### src/rtl/se_req_arbiter_if.sv
// Search-engine side bus of the request arbiter: lookup key out, ack/nak/result back.
// master = arbiter, slave = MAC search engine.
interface se_req_arbiter_if;
  logic [47:0] se_mac;
  logic [9:0]  se_hash;
  logic        se_source;
  logic [15:0] source_portmap;
  logic        se_req;
  logic        se_ack;
  logic        se_nak;
  logic [15:0] se_result;

  modport master (
    output se_mac,
    output se_hash,
    output se_source,
    output source_portmap,
    output se_req,
    input  se_ack,
    input  se_nak,
    input  se_result
  );

  modport slave (
    input  se_mac,
    input  se_hash,
    input  se_source,
    input  source_portmap,
    input  se_req,
    output se_ack,
    output se_nak,
    output se_result
  );
endinterface

### src/rtl/se_req_arbiter.sv
// Shares one MAC search engine between 4 frame processors: per-requester 2-deep
// request queues, round-robin grant, one outstanding search with a timeout guard.
module se_req_arbiter #(
  parameter int TIMEOUT = 64,
  parameter int QDEPTH  = 2
) (
  input  logic         clk,
  input  logic         rst,
  input  logic [3:0]   req_i,
  input  logic [191:0] req_mac_i,
  input  logic [39:0]  req_hash_i,
  input  logic [3:0]   req_source_i,
  input  logic [63:0]  req_portmap_i,
  output logic [3:0]   req_ack_o,
  output logic [3:0]   req_nak_o,
  output logic [63:0]  req_result_o,
  output logic [3:0]   req_ovf_o,
  output logic         timeout_o,
  se_req_arbiter_if.master se
);

  localparam int CW = $clog2(TIMEOUT) + 1;

  typedef struct packed {
    logic        source;
    logic [15:0] portmap;
    logic [9:0]  hash;
    logic [47:0] mac;
  } entry_t;

  typedef enum logic [1:0] {
    IDLE  = 2'd0,
    ISSUE = 2'd1,
    WAIT  = 2'd2
  } state_t;

  state_t        state;
  state_t        state_nxt;

  entry_t        q_mem [4][2];
  logic [3:0]    wr_ptr;
  logic [3:0]    rd_ptr;
  logic [1:0]    q_count [4];
  logic [3:0]    q_nonempty;
  logic [3:0]    push_ok;
  logic [3:0]    pop;

  logic [1:0]    last_grant;
  logic [1:0]    cur_g;
  logic [1:0]    grant_idx;
  logic [1:0]    cand;
  logic          grant_vld;
  entry_t        head;
  entry_t        se_q;

  logic          do_load;
  logic          do_ack;
  logic          do_nak;
  logic          do_tmo;
  logic [CW-1:0] tmo_cnt;

  always_comb begin
    for (int n = 0; n < 4; n++) begin
      q_nonempty[n] = (q_count[n] != 2'd0);
    end
  end

  always_comb begin
    for (int n = 0; n < 4; n++) begin
      pop[n] = (do_ack || do_nak) && (cur_g == 2'(n));
    end
  end

  // A full queue still accepts a push when its head retires on the same edge.
  always_comb begin
    for (int n = 0; n < 4; n++) begin
      push_ok[n] = req_i[n] && ((q_count[n] != 2'(QDEPTH)) || pop[n]);
    end
  end

  // Round-robin scan starting just after the last requester that was served.
  always_comb begin
    grant_vld = 1'b0;
    grant_idx = last_grant;
    cand      = last_grant;
    for (int i = 1; i <= 4; i++) begin
      cand = last_grant + 2'(i);
      if (!grant_vld && q_nonempty[cand]) begin
        grant_vld = 1'b1;
        grant_idx = cand;
      end
    end
  end

  assign head = q_mem[grant_idx][rd_ptr[grant_idx]];

  always_ff @(posedge clk or posedge rst) begin
    if (rst) begin
      wr_ptr    <= '0;
      rd_ptr    <= '0;
      req_ovf_o <= '0;
      for (int n = 0; n < 4; n++) begin
        q_count[n] <= 2'd0;
      end
    end else begin
      for (int n = 0; n < 4; n++) begin
        if (push_ok[n]) begin
          wr_ptr[n] <= ~wr_ptr[n];
        end
        if (pop[n]) begin
          rd_ptr[n] <= ~rd_ptr[n];
        end
        if (req_i[n] && !push_ok[n]) begin
          req_ovf_o[n] <= 1'b1;
        end
        case ({push_ok[n], pop[n]})
          2'b10:   q_count[n] <= q_count[n] + 2'd1;
          2'b01:   q_count[n] <= q_count[n] - 2'd1;
          default: q_count[n] <= q_count[n];
        endcase
      end
    end
  end

  // Queue storage needs no reset; occupancy is tracked by the pointers and counts.
  always_ff @(posedge clk) begin
    for (int n = 0; n < 4; n++) begin
      if (push_ok[n]) begin
        q_mem[n][wr_ptr[n]] <= {req_source_i[n], req_portmap_i[16*n +: 16],
                                req_hash_i[10*n +: 10], req_mac_i[48*n +: 48]};
      end
    end
  end

  always_ff @(posedge clk or posedge rst) begin
    if (rst) begin
      state <= IDLE;
    end else begin
      state <= state_nxt;
    end
  end

  always_comb begin
    state_nxt = state;
    do_load   = 1'b0;
    do_ack    = 1'b0;
    do_nak    = 1'b0;
    do_tmo    = 1'b0;
    case (state)
      IDLE: begin
        if (grant_vld) begin
          do_load   = 1'b1;
          state_nxt = ISSUE;
        end
      end
      ISSUE: begin
        state_nxt = WAIT;
      end
      WAIT: begin
        if (se.se_ack) begin
          do_ack    = 1'b1;
          state_nxt = IDLE;
        end else if (se.se_nak) begin
          do_nak    = 1'b1;
          state_nxt = IDLE;
        end else if (tmo_cnt == CW'(TIMEOUT - 1)) begin
          do_nak    = 1'b1;
          do_tmo    = 1'b1;
          state_nxt = IDLE;
        end
      end
      default: begin
        state_nxt = IDLE;
      end
    endcase
  end

  always_ff @(posedge clk or posedge rst) begin
    if (rst) begin
      se_q         <= '0;
      cur_g        <= 2'd0;
      last_grant   <= 2'd3;
      tmo_cnt      <= '0;
      req_ack_o    <= '0;
      req_nak_o    <= '0;
      req_result_o <= '0;
      timeout_o    <= 1'b0;
    end else begin
      req_ack_o <= '0;
      req_nak_o <= '0;
      timeout_o <= do_tmo;
      if (do_load) begin
        se_q  <= head;
        cur_g <= grant_idx;
      end
      if (state == ISSUE) begin
        tmo_cnt <= '0;
      end else if (state == WAIT) begin
        tmo_cnt <= tmo_cnt + 1'b1;
      end
      if (do_ack) begin
        req_ack_o[cur_g]                     <= 1'b1;
        req_result_o[{cur_g, 4'b0000} +: 16] <= se.se_result;
      end
      if (do_nak) begin
        req_nak_o[cur_g] <= 1'b1;
      end
      if (do_ack || do_nak) begin
        last_grant <= cur_g;
      end
    end
  end

  assign se.se_mac         = se_q.mac;
  assign se.se_hash        = se_q.hash;
  assign se.se_source      = se_q.source;
  assign se.source_portmap = se_q.portmap;
  assign se.se_req         = (state == ISSUE);

endmodule

### src/flat_wrapper.sv
// flat-port wrapper written by rule: the top's interface ports become plain ports
module se_req_arbiter_flat 
#(
  parameter int TIMEOUT = 64,
  parameter int QDEPTH  = 2
)
  (clk, rst, req_i, req_mac_i, req_hash_i, req_source_i, req_portmap_i, req_ack_o, req_nak_o, req_result_o, req_ovf_o, timeout_o, se_se_mac, se_se_hash, se_se_source, se_source_portmap, se_se_req, se_se_ack, se_se_nak, se_se_result);
  se_req_arbiter_if se_i ();
  input  logic clk;
  input  logic rst;
  input  logic [3:0] req_i;
  input  logic [191:0] req_mac_i;
  input  logic [39:0] req_hash_i;
  input  logic [3:0] req_source_i;
  input  logic [63:0] req_portmap_i;
  output logic [3:0] req_ack_o;
  output logic [3:0] req_nak_o;
  output logic [63:0] req_result_o;
  output logic [3:0] req_ovf_o;
  output logic timeout_o;
  output wire logic [$bits(se_i.se_mac)-1:0] se_se_mac;
  output wire logic [$bits(se_i.se_hash)-1:0] se_se_hash;
  output wire logic [$bits(se_i.se_source)-1:0] se_se_source;
  output wire logic [$bits(se_i.source_portmap)-1:0] se_source_portmap;
  output wire logic [$bits(se_i.se_req)-1:0] se_se_req;
  input wire logic [$bits(se_i.se_ack)-1:0] se_se_ack;
  input wire logic [$bits(se_i.se_nak)-1:0] se_se_nak;
  input wire logic [$bits(se_i.se_result)-1:0] se_se_result;
  assign se_se_mac = se_i.se_mac;
  assign se_se_hash = se_i.se_hash;
  assign se_se_source = se_i.se_source;
  assign se_source_portmap = se_i.source_portmap;
  assign se_se_req = se_i.se_req;
  assign se_i.se_ack = se_se_ack;
  assign se_i.se_nak = se_se_nak;
  assign se_i.se_result = se_se_result;
  se_req_arbiter #(.TIMEOUT(TIMEOUT), .QDEPTH(QDEPTH)) u_core (.clk(clk), .rst(rst), .req_i(req_i), .req_mac_i(req_mac_i), .req_hash_i(req_hash_i), .req_source_i(req_source_i), .req_portmap_i(req_portmap_i), .req_ack_o(req_ack_o), .req_nak_o(req_nak_o), .req_result_o(req_result_o), .req_ovf_o(req_ovf_o), .timeout_o(timeout_o), .se(se_i));
endmodule
### config.mk
export PLATFORM = asap7
export DESIGN_NAME = se_req_arbiter_flat
export DESIGN_NICKNAME = d
export VERILOG_FILES = /design/src/rtl/se_req_arbiter_if.sv /design/src/rtl/se_req_arbiter.sv /design/src/flat_wrapper.sv
export SDC_FILE = /design/constraint.sdc
export NUM_CORES = 1
export LEC_CHECK = 0
export ABC_AREA = 1
export ABC_CLOCK_PERIOD_IN_PS = 940
export BUFFER_PORTS_ARGS = -buffer_cell BUFx4_ASAP7_75t_R
export CAP_MARGIN = 20
export CORE_MARGIN = 2.5
export CORE_UTILIZATION = 40
export CORNER = TC
export DETAILED_ROUTE_END_ITERATION = 6
export GPL_TIMING_DRIVEN = 0
export REMOVE_ABC_BUFFERS = 1
export SLEW_MARGIN = 20
export SYNTH_ARGS = -nofsm -noshare
export SYNTH_HDL_FRONTEND = slang
export SYNTH_SLANG_ARGS = --single-unit
### constraint.sdc
# times in ps, capacitances in fF
create_clock -name clk -period 940 [get_ports clk]
set_clock_uncertainty 10 [all_clocks]
set_input_delay 141 -clock clk [delete_from_list [all_inputs] [get_ports clk]]
set_output_delay 141 -clock clk [all_outputs]
set_load 2 [all_outputs]
==> flow_summary.yaml, run 1 <==
synth:
  ys_seq_area_share_pct: 41.02
  syn_area_um2: 593.8
  yosys.area_share.xor_xnor_pct: 0.4862
  synth_adder_area_share_pct: 0
  ys_seq_elements: 781
  yosys_warnings: 1
  synth_compound_area_share_pct: 31.93
  netlist_instances: 4506
  syn_avg_cell_area_um2: 0.1318
  synth_comb_area_leader: "compound AO/OA/AOI/OAI gates"
  synth-simple-area-share_pct: 19.25
  synth.distinct_cells: 26
critical_path:
  cp-start-kind: "flip-flop"
  critPathSlowestCell: "DFFASRHQNx1"
  crit_required_ps: 1012
  arrival_ps: 774
  crit_cells: 19
  reg2reg_depth: 19
  critPathMaxStageDelay_ps: 145
  crit_buf_inv: 9
  cpMostUsedCell: "BUFx6f"
  worstSetupEndpointType: "flip-flop"
  path_cells: "INVx3 > AOI21x1 > NOR2x1 > AND2x2 > OAI21x1 > NAND2x1 > BUFx6f > BUFx6f > BUFx6f > BUFx6f > BUFx6f > BUFx6f > BUFx6f > BUFx6f > AOI21x1 > OAI21x1 > NAND2x1 > AOI21x1 > AOI21x1"
  cp_top_family: "buffers and inverters"
  crit_fanout: 16
  crit_type: "reg2reg"
die:
  die-area_um2: 1895
  die_height_um: 43.53
  core_um2: 1464
  num_io_pins: 477
  start_util_pct: 40.57
  rows: 141
  die_w_um: 43.53
placement:
  io_buffers: 476
  pre_cts_slack_ps: 256.5
  dp_hpwl_um: 12970
  gp_congestion: 0.5350
drt:
  drt-pass1-iter-count: 4
  wl_um: 16230
  vias: 41370
  ant_nets: 0
  dr.first_iter.drc_count: 480
  wl_per_cell_um: 2.905
  viasPerCell: 7.407
  drc_errors: 0
global_route:
  grt_use_m2_pct: 24.56
  busiest_layer: "M2"
  grt_pass1_wl_um: 23590
  groute.layer.m3.usage_pct: 17.71
  grt_pass1_vias: 36440
  grt_max_degree: 39
  grt_use_total_pct: 10.05
  globalRouteOverflowTotal: 0
  m4_usage_pct: 4.364
clock_tree:
  holdBufCountCts: 0
  insertion_delay_ps: 108
  htreeDepth: 2
  tritoncts: "built"
  clk_path_buf_depth: 3
  cts.sinks: 781
  clkTransAtPathRegs_ps: 16
  cts_buffers: 47
  cts.root.buffer_cell: "BUFx8"
  cts_resized: 0
  cts_setup_buffers: 0
timing:
  maxSlewHeadroom_pct: 33.70
  final.setup.worst_slack_ps: 238.5
  final_hold_viol_count: 0
  finalCritPeriodShare_pct: 74.63
  fin_hold_ws_ps: 42.06
  fmax_mhz: 1425
  finalSetupViolations: 0
  drv_slew: 0
  tightest_slew_ps: 212.2
  fin_crit_ps: 701.5
  rsz0062_at_grt: "false"
layout:
  area_growth_pct: 20.77
  finalNetCount: 5517
  fillCellCount: 7393
  diodes: 0
  drive_gt1_share_pct: 26.59
  fin_util_pct: 48.99
run:
  maxCapViolations: 0
status:
  status: "finished, final reports clean"
worst_hold_path:
  min_path_type: "in2async"
## routing by layer
| layer | part of all wire [%] | wire length (µm) | up-vias |
|---|---|---|---|
| M1 | - | - | 15780 |
| M2 | 42 | 6747 | 23230 |
| M3 | 42 | 6826 | 2022 |
| M4 | 11 | 1850 | 329 |
| M5 | 4.9 | 801 | 4 |
| M6 | 0 | 0 | 2 |
| M7 | 0 | 0 | - |
## synthesized netlist by cell type
cell | n | area share, %
NAND2x1 | 707 | 10
AOI21x1 | 844 | 17
NOR2x1 | 546 | 8.0
AO32x1 | 3 | 0.059
AND3x1 | 14 | 0.21
OR4x1 | 2 | 0.034
NOR3x1 | 2 | 0.054
INVx1 | 350 | 2.6
BUFx3 | 66 | 0.97
NAND3x1 | 13 | 0.35
BUFx4 | 5 | 0.086
OAI21x1 | 323 | 6.3
AO21x1 | 79 | 1.2
INVx3 | 1 | 0.012
DFFASRHQNx1 | 181 | 12
BUFx2 | 280 | 3.4
OA21x2 | 453 | 7.8
XNOR2x2 | 1 | 0.027
XOR2x2 | 17 | 0.46
TIEHIx1 | 1 | 0.0074
NAND2x2 | 2 | 0.049
AND2x2 | 4 | 0.059
BUFx5 | 5 | 0.098
AND4x1 | 2 | 0.034
DFFHQNx1 | 600 | 29
BUFx6f | 5 | 0.12
## cell usage in the layout, fill, tap and decap left out, types with 8 or more instances in the layout
cell,instances
AOI21x1,844
NAND2x1,705
DFFHQNx1,600
NOR2x1,546
BUFx4,476
OA21x2,453
INVx1,346
OAI21x1,323
BUFx6f,251
DFFASRHQNx1,181
TIEHIx1,181
BUFx16f,93
AO21x1,79
BUFx12f,25
XOR2x2,17
AND3x1,14
NAND3x1,13
BUFx10,10
BUFx12,8
## registers in the layout, indices dropped and copies added (netlist names)
register and flops:
u_core.q_mem 600, u_core.rd_ptr 4, u_core.se.se_source 1, u_core.se.se_hash 10, u_core.req_nak_o 4, u_core.req_ovf_o 4, u_core.state 2, u_core.cur_g 2
u_core.q_count 8, u_core.se.source_portmap 16, u_core.req_ack_o 4, u_core.req_result_o 64, u_core.se.se_mac 48, u_core.timeout_o 1, u_core.last_grant 2, u_core.tmo_cnt 7
u_core.wr_ptr 4
## final timing paths
path / start / to / slack [ps]
setup / recovery: u_core.last_grant[0]$_DFFE_PP1P_ / u_core.se.source_portmap[10]$_DFFE_PP0P_ / 238
hold / removal: rst / u_core.req_ovf_o[1]$_DFFE_PP0P_ / 42
setup reg to reg: u_core.last_grant[0]$_DFFE_PP1P_ / u_core.se.source_portmap[10]$_DFFE_PP0P_ / 238
hold reg to reg: u_core.req_ovf_o[2]$_DFFE_PP0P_ / u_core.req_ovf_o[2]$_DFFE_PP0P_ / 47
max in group asynchronous: rst / u_core.se.se_mac[29]$_DFFE_PP0P_ / 692
min in group clk: u_core.req_ovf_o[2]$_DFFE_PP0P_ / u_core.req_ovf_o[2]$_DFFE_PP0P_ / 47
## cell type report
type                    instances  area [µm²]  share of cell area (%)
multi-input cells            3012       306.9                   42.80
flip-flops and latches        781       243.6                   33.96
repair buffers                819       112.4                   15.67
clock buffers                  72       18.04                   2.515
inverters                     351       15.56                   2.169
well taps                     353       10.29                   1.435
tie cells                     181       7.917                   1.104
clock inverters                16       2.449                  0.3416
## kinds of logic after synthesis
kind of cell / Yosys count
AND/OR/NAND/NOR: 1292
XOR/XNOR: 18
AO/OA/AOI/OAI: 1702
flip-flops: 781
buffers and inverters: 712
other: 1
## metrics by stage
step           TNS, ps  area [µm²]  instances
6_report             0       717.1       5585
5_1_grt              0       717.1       5585
4_1_cts              0       717.1       5585
3_5_place_dp         0       696.7       5497
3_3_place_gp   -443040       632.5       5154
2_1_floorplan  -130975       573.7       4325
Power of run 1 is left out: the tool's default activity adds up to more than one toggle a clock period on the data nets, which glitch-free logic cannot reach.
==> inputs of run 2 (changes only) <==
- ABC_CLOCK_PERIOD_IN_PS: 940 -> 570
- clock period: 940 -> 570 ps (I/O delays scaled with it)
==> run 2 against run 1 <==
Worst hold slack worse by 29 ps. Core utilization is 1.9 points higher. Register-to-register slack worse by 230 ps. Count of clock-buffer cells in the layout stayed put. Via count is 4.9% higher. Cell count is 6.6% higher. Critical path type unchanged.
==> flow_summary.yaml, run 2 (synthesized netlist as in run 1, its figures left out) <==
critical_path:
  cpMostUsedCell: "BUFx6f"
  crit_buf_inv: 10
  crit_type: "reg2reg"
  arrival_ps: 631
  crit_required_ps: 642
  critPathMaxStageDelay_ps: 60
  critPathSlowestCell: "DFFASRHQNx1"
  crit_fanout: 8
  cp_top_family: "buffers and inverters"
  worstSetupEndpointType: "flip-flop"
  crit_cells: 20
  path_cells: "BUFx6f > BUFx6f > XOR2x2 > AOI21x1 > NOR2x2 > OAI21x1 > NAND2x2 > BUFx6f > BUFx6f > BUFx6f > BUFx6f > BUFx6f > BUFx6f > BUFx6f > BUFx6f > AOI21x1 > OAI21x1 > NAND2x1 > AOI21x1 > AOI21x1"
  reg2reg_depth: 20
  cp-start-kind: "flip-flop"
worst_hold_path:
  min_delay_path_depth: 3
  min_path_type: "in2reg"
global_route:
  grt_max_degree: 39
  groute.layer.m3.usage_pct: 18.64
  grt_pass1_vias: 38090
  globalRouteOverflowTotal: 0
  grt_use_m2_pct: 25.60
  busiest_layer: "M2"
  grt_use_total_pct: 10.16
  m4_usage_pct: 3.359
  grt_pass1_wl_um: 24060
drt:
  wl_per_cell_um: 2.759
  drc_errors: 0
  dr.first_iter.drc_count: 503
  wl_um: 16420
  viasPerCell: 7.291
  wl_m4_um: 1633
  wl_m2_um: 7011
  vias: 43390
  m3_length_um: 7168
  drt-pass1-iter-count: 4
  ant_nets: 0
placement:
  io_buffers: 476
  dp_hpwl_um: 12970
  gp_congestion: 0.5350
timing:
  final_hold_viol_count: 0
  finalCritPeriodShare_pct: 98.11
  setup_tns_ps: 0
  finalSetupViolations: 0
  tightest_slew_ps: 191.8
  fin_crit_ps: 559.3
  drv_slew: 0
  maxSlewHeadroom_pct: 40.06
  fmax_mhz: 1788
die:
  start_util_pct: 40.57
  die_height_um: 43.53
  num_io_pins: 477
  core_um2: 1464
  die-area_um2: 1895
  rows: 141
  die_w_um: 43.53
clock_tree:
  insertion_delay_ps: 110
  tritoncts: "built"
  clk_path_buf_depth: 3
  clkTransAtPathRegs_ps: 16
  cts_buffers: 47
  cts.sinks: 781
  htreeDepth: 2
  cts.root.buffer_cell: "BUFx8"
layout:
  area_growth_pct: 25.44
  diodes: 0
  final_common_cell: "AOI21x1"
  fillCellCount: 7410
  largest_reg_flops: 600
  final_cell_mix: "844 x AOI21x1, 699 x NAND2x1, 600 x DFFHQNx1"
  drive_gt1_share_pct: 31.62
  finalNetCount: 5883
status:
  status: "finished, final reports clean"
run:
  maxCapViolations: 0
-- run 2: cell types whose count changed in the layout (fill, tap and decap cells not counted), moves of 2 or more --
cell / change
BUFx12f: -2
BUFx2: +323
BUFx3: +42
BUFx4f: +2
BUFx6f: +2
INVx1: -2
INVx2: +2
NAND2x1: -6
NAND2x2: +6
NAND3x1: -2
NAND3x2: +2
NOR2x1: -2
NOR2x2: +2
-- run 2: worst min-delay path: cells and delay by family --
kind,cells,cell delay (ps)
buffers and inverters,2,43
AO/OA/AOI/OAI,1,11
-- run 2: layout make-up --
class | count | area (µm²) | area share, %
well taps | 353 | 10.29 | 1.382
clock inverters | 16 | 2.449 | 0.3288
inverters | 351 | 15.60 | 2.094
repair buffers | 1185 | 139.3 | 18.70
clock buffers | 72 | 18.04 | 2.421
flip-flops and latches | 781 | 243.6 | 32.70
multi-input cells | 3012 | 307.7 | 41.31
tie cells | 181 | 7.917 | 1.063
-- run 2: path summary, 6_finish.rpt --
path / to / start / slack [ps]
worst max-delay path: u_core.se.source_portmap[10]$_DFFE_PP0P_ / u_core.last_grant[0]$_DFFE_PP1P_ / 11
worst min-delay path: u_core.req_ovf_o[2]$_DFFE_PP0P_ / req_i[2] / 13
worst max register to register: u_core.se.source_portmap[10]$_DFFE_PP0P_ / u_core.last_grant[0]$_DFFE_PP1P_ / 11
worst min register to register: u_core.req_ovf_o[2]$_DFFE_PP0P_ / u_core.req_ovf_o[2]$_DFFE_PP0P_ / 47
max in group asynchronous: u_core.se.se_mac[29]$_DFFE_PP0P_ / rst / 333
min in group asynchronous: u_core.req_ovf_o[1]$_DFFE_PP0P_ / rst / 23
-- run 2: layer usage --
metal,vias up,share of wire (%)
M3,2193,44
M2,24370,43
M7,-,0
M6,0,0
M4,321,9.9
M5,0,3.7
M1,16510,-
-- run 2: timing repair --
action                                  CTS  global route
endpoints found under the setup margin  141            78
hold endpoints to repair                701             1
pin swaps                                 1            11
resized for setup                        10             7
setup buffers                             8            38
gates cloned                              0             0
hold buffers                            322             1
-- run 2: through the flow --
step | cells | hold WS, ps | setup WS, ps | cell area [µm²] | utilization [%]
2_1_floorplan | 4325 | 43.58 | -1311 | 573.7 | -
3_3_place_gp | 5154 | 45.68 | -2240 | 632.5 | 43.21
3_5_place_dp | 5497 | 46.36 | -113.5 | 696.7 | 47.60
4_1_cts | 5915 | 1.059 | 2.080 | 742.1 | 50.70
5_1_grt | 5951 | 3.880 | -2.766 | 744.9 | 50.89
6_report | 5951 | 12.73 | 10.75 | 744.9 | 50.89
Power of run 2 is left out for the same reason.
==> inputs of run 3 (changes only) <==
- CELL_PAD_IN_SITES_DETAIL_PLACEMENT: unset -> 0
- CELL_PAD_IN_SITES_GLOBAL_PLACEMENT: unset -> 1
- PLACE_DENSITY_LB_ADDON: unset -> 0.1
==> run 3 against run 2 <==
Cell count barely moved. Core utilization is essentially flat. Global-route usage up 0.22 points. Non-clock buffer count decreased by 2. Routed wire length rose by 1.6%. Critical path type unchanged. Critical endpoint is now u_core.se.se_mac[12]$_DFFE_PP0P_. Largest cell class unchanged.
==> flow_summary.yaml, run 3 (synthesized netlist as in run 1, its figures left out) <==
status:
  status: "finished, final reports clean"
drt:
  viasPerCell: 7.251
  drc_errors: 0
  dr.first_iter.drc_count: 412
  wl_um: 16680
  drt-pass1-iter-count: 5
  ant_nets: 0
  m3_length_um: 7425
  vias: 43120
  wl_m4_um: 1363
  wl_m2_um: 7245
  wl_per_cell_um: 2.805
worst_hold_path:
  min_path_type: "in2reg"
global_route:
  grt_pass1_wl_um: 24510
  grt_use_total_pct: 10.39
  globalRouteOverflowTotal: 0
  grt_pass1_vias: 38820
  grt_max_degree: 41
timing:
  drv_slew: 0
  tightest_slew_ps: 147.7
  finalCritPeriodShare_pct: 97.52
  finalSetupViolations: 0
  fin_crit_ps: 555.9
  final_hold_viol_count: 0
  fmax_mhz: 1799
  rsz0062_at_grt: "false"
  maxSlewHeadroom_pct: 53.84
  fin_hold_ws_ps: 14.45
die:
  rows: 141
  core_um2: 1464
  start_util_pct: 40.57
  num_io_pins: 477
  die_height_um: 43.53
  die-area_um2: 1895
  die_w_um: 43.53
clock_tree:
  cts.sinks: 781
  clkTransAtPathRegs_ps: 19
  cts.root.buffer_cell: "BUFx8"
  insertion_delay_ps: 106
  tritoncts: "built"
  htreeDepth: 2
  clk_path_buf_depth: 3
  cts_buffers: 47
critical_path:
  crit_type: "reg2reg"
  rrSetupSlack_ps: 14
  crit_fanout: 9
  arrival_ps: 626
  crit_required_ps: 640
  cp-start-kind: "flip-flop"
  worstSetupEndpointType: "flip-flop"
layout:
  finalNetCount: 5881
  largest_reg_flops: 600
  diodes: 0
  area_growth_pct: 25.49
  final_cell_mix: "844 x AOI21x1, 697 x NAND2x1, 600 x DFFHQNx1"
  drive_gt1_share_pct: 31.59
  final_common_cell: "AOI21x1"
placement:
  gp_congestion: 0.5395
  dp_hpwl_um: 13120
  io_buffers: 476
run:
  maxCapViolations: 0
## run 3: cell types whose count changed in the layout (fill, tap and decap cells not counted), sizes merged
cell / previous run / this run
CKINVDC: 4 / 0
INV: 363 / 358
BUF: 1257 / 1262
## run 3: layout make-up
type / count / area, µm²
clock inverters: 7 / 0.4957
flip-flops and latches: 781 / 243.6
clock buffers: 79 / 19.95
well taps: 353 / 10.29
fillers: 7576 / 718.5
tie cells: 181 / 7.917
multi-input cells: 3012 / 307.8
repair buffers: 1183 / 139.5
inverters: 351 / 15.60
## run 3: metal layers
metal | global-route usage, % | share of wire (%) | vias to the layer above
M7 | 0 | 0.0060 | -
M3 | 19.56 | 45 | 1925
M1 | - | - | 16500
M2 | 25.87 | 43 | 24350
M4 | 2.893 | 8.2 | 335
M5 | 2.546 | 3.9 | 4
M6 | 0 | 0 | 2
## run 3: final timing paths
kind / end / depth (start not counted) / startpoint
max in group asynchronous: u_core.se.source_portmap[1]$_DFFE_PP0P_ / 7 / rst
min reg2reg: u_core.req_ovf_o[2]$_DFFE_PP0P_ / 1 / u_core.req_ovf_o[2]$_DFFE_PP0P_
max: u_core.se.se_mac[12]$_DFFE_PP0P_ / 20 / u_core.last_grant[0]$_DFFE_PP1P_
max reg2reg: u_core.se.se_mac[12]$_DFFE_PP0P_ / 20 / u_core.last_grant[0]$_DFFE_PP1P_
min: u_core.q_mem[0][7]$_DFFE_PP_ / 3 / req_mac_i[7]
min in group asynchronous: u_core.req_result_o[29]$_DFFE_PP0P_ / 4 / rst
## run 3: per-stage QoR
step / cell area (µm²) / worst slack, ps / util, % / TNS (ps) / instances
finish: 745.2 / 14.12 / 50.91 / 0 / 5947
global route: 745.2 / 0.1565 / 50.91 / 0 / 5947
CTS: 743.6 / 1.045 / 50.80 / 0 / 5925
detailed placement: 698.0 / -155.1 / 47.69 / -7364 / 5506
global placement: 632.5 / -2238 / 43.21 / -741057 / 5154
floorplan: 573.7 / -1311 / - / -368282 / 4325
## run 3: what timing repair did
action,4_1_cts,5_1_grt
hold buffers,322,0
hold endpoints to repair,693,0
gates cloned,0,1
resized for setup,10,9
setup buffers,11,25
setup endpoints to repair,162,100
pin swaps,1,11
## run 3: critical path: stages (launching register included)
cell and delay, ps:
DFFASRHQNx1 67, BUFx6f 28, BUFx4f 25, AOI21x1 24
INVx1 17, AOI21x1 19, NOR2x1 19, AOI21x1 27
NAND2x2 23, BUFx6f 28, BUFx6f 25, BUFx6f 27
BUFx6f 26, BUFx6f 26, BUFx6f 25, BUFx6f 25
AOI21x1 15, OAI21x1 12, NAND2x1 17, AOI21x1 11
AOI21x1 15
Power of run 3 is left out for the same reason.
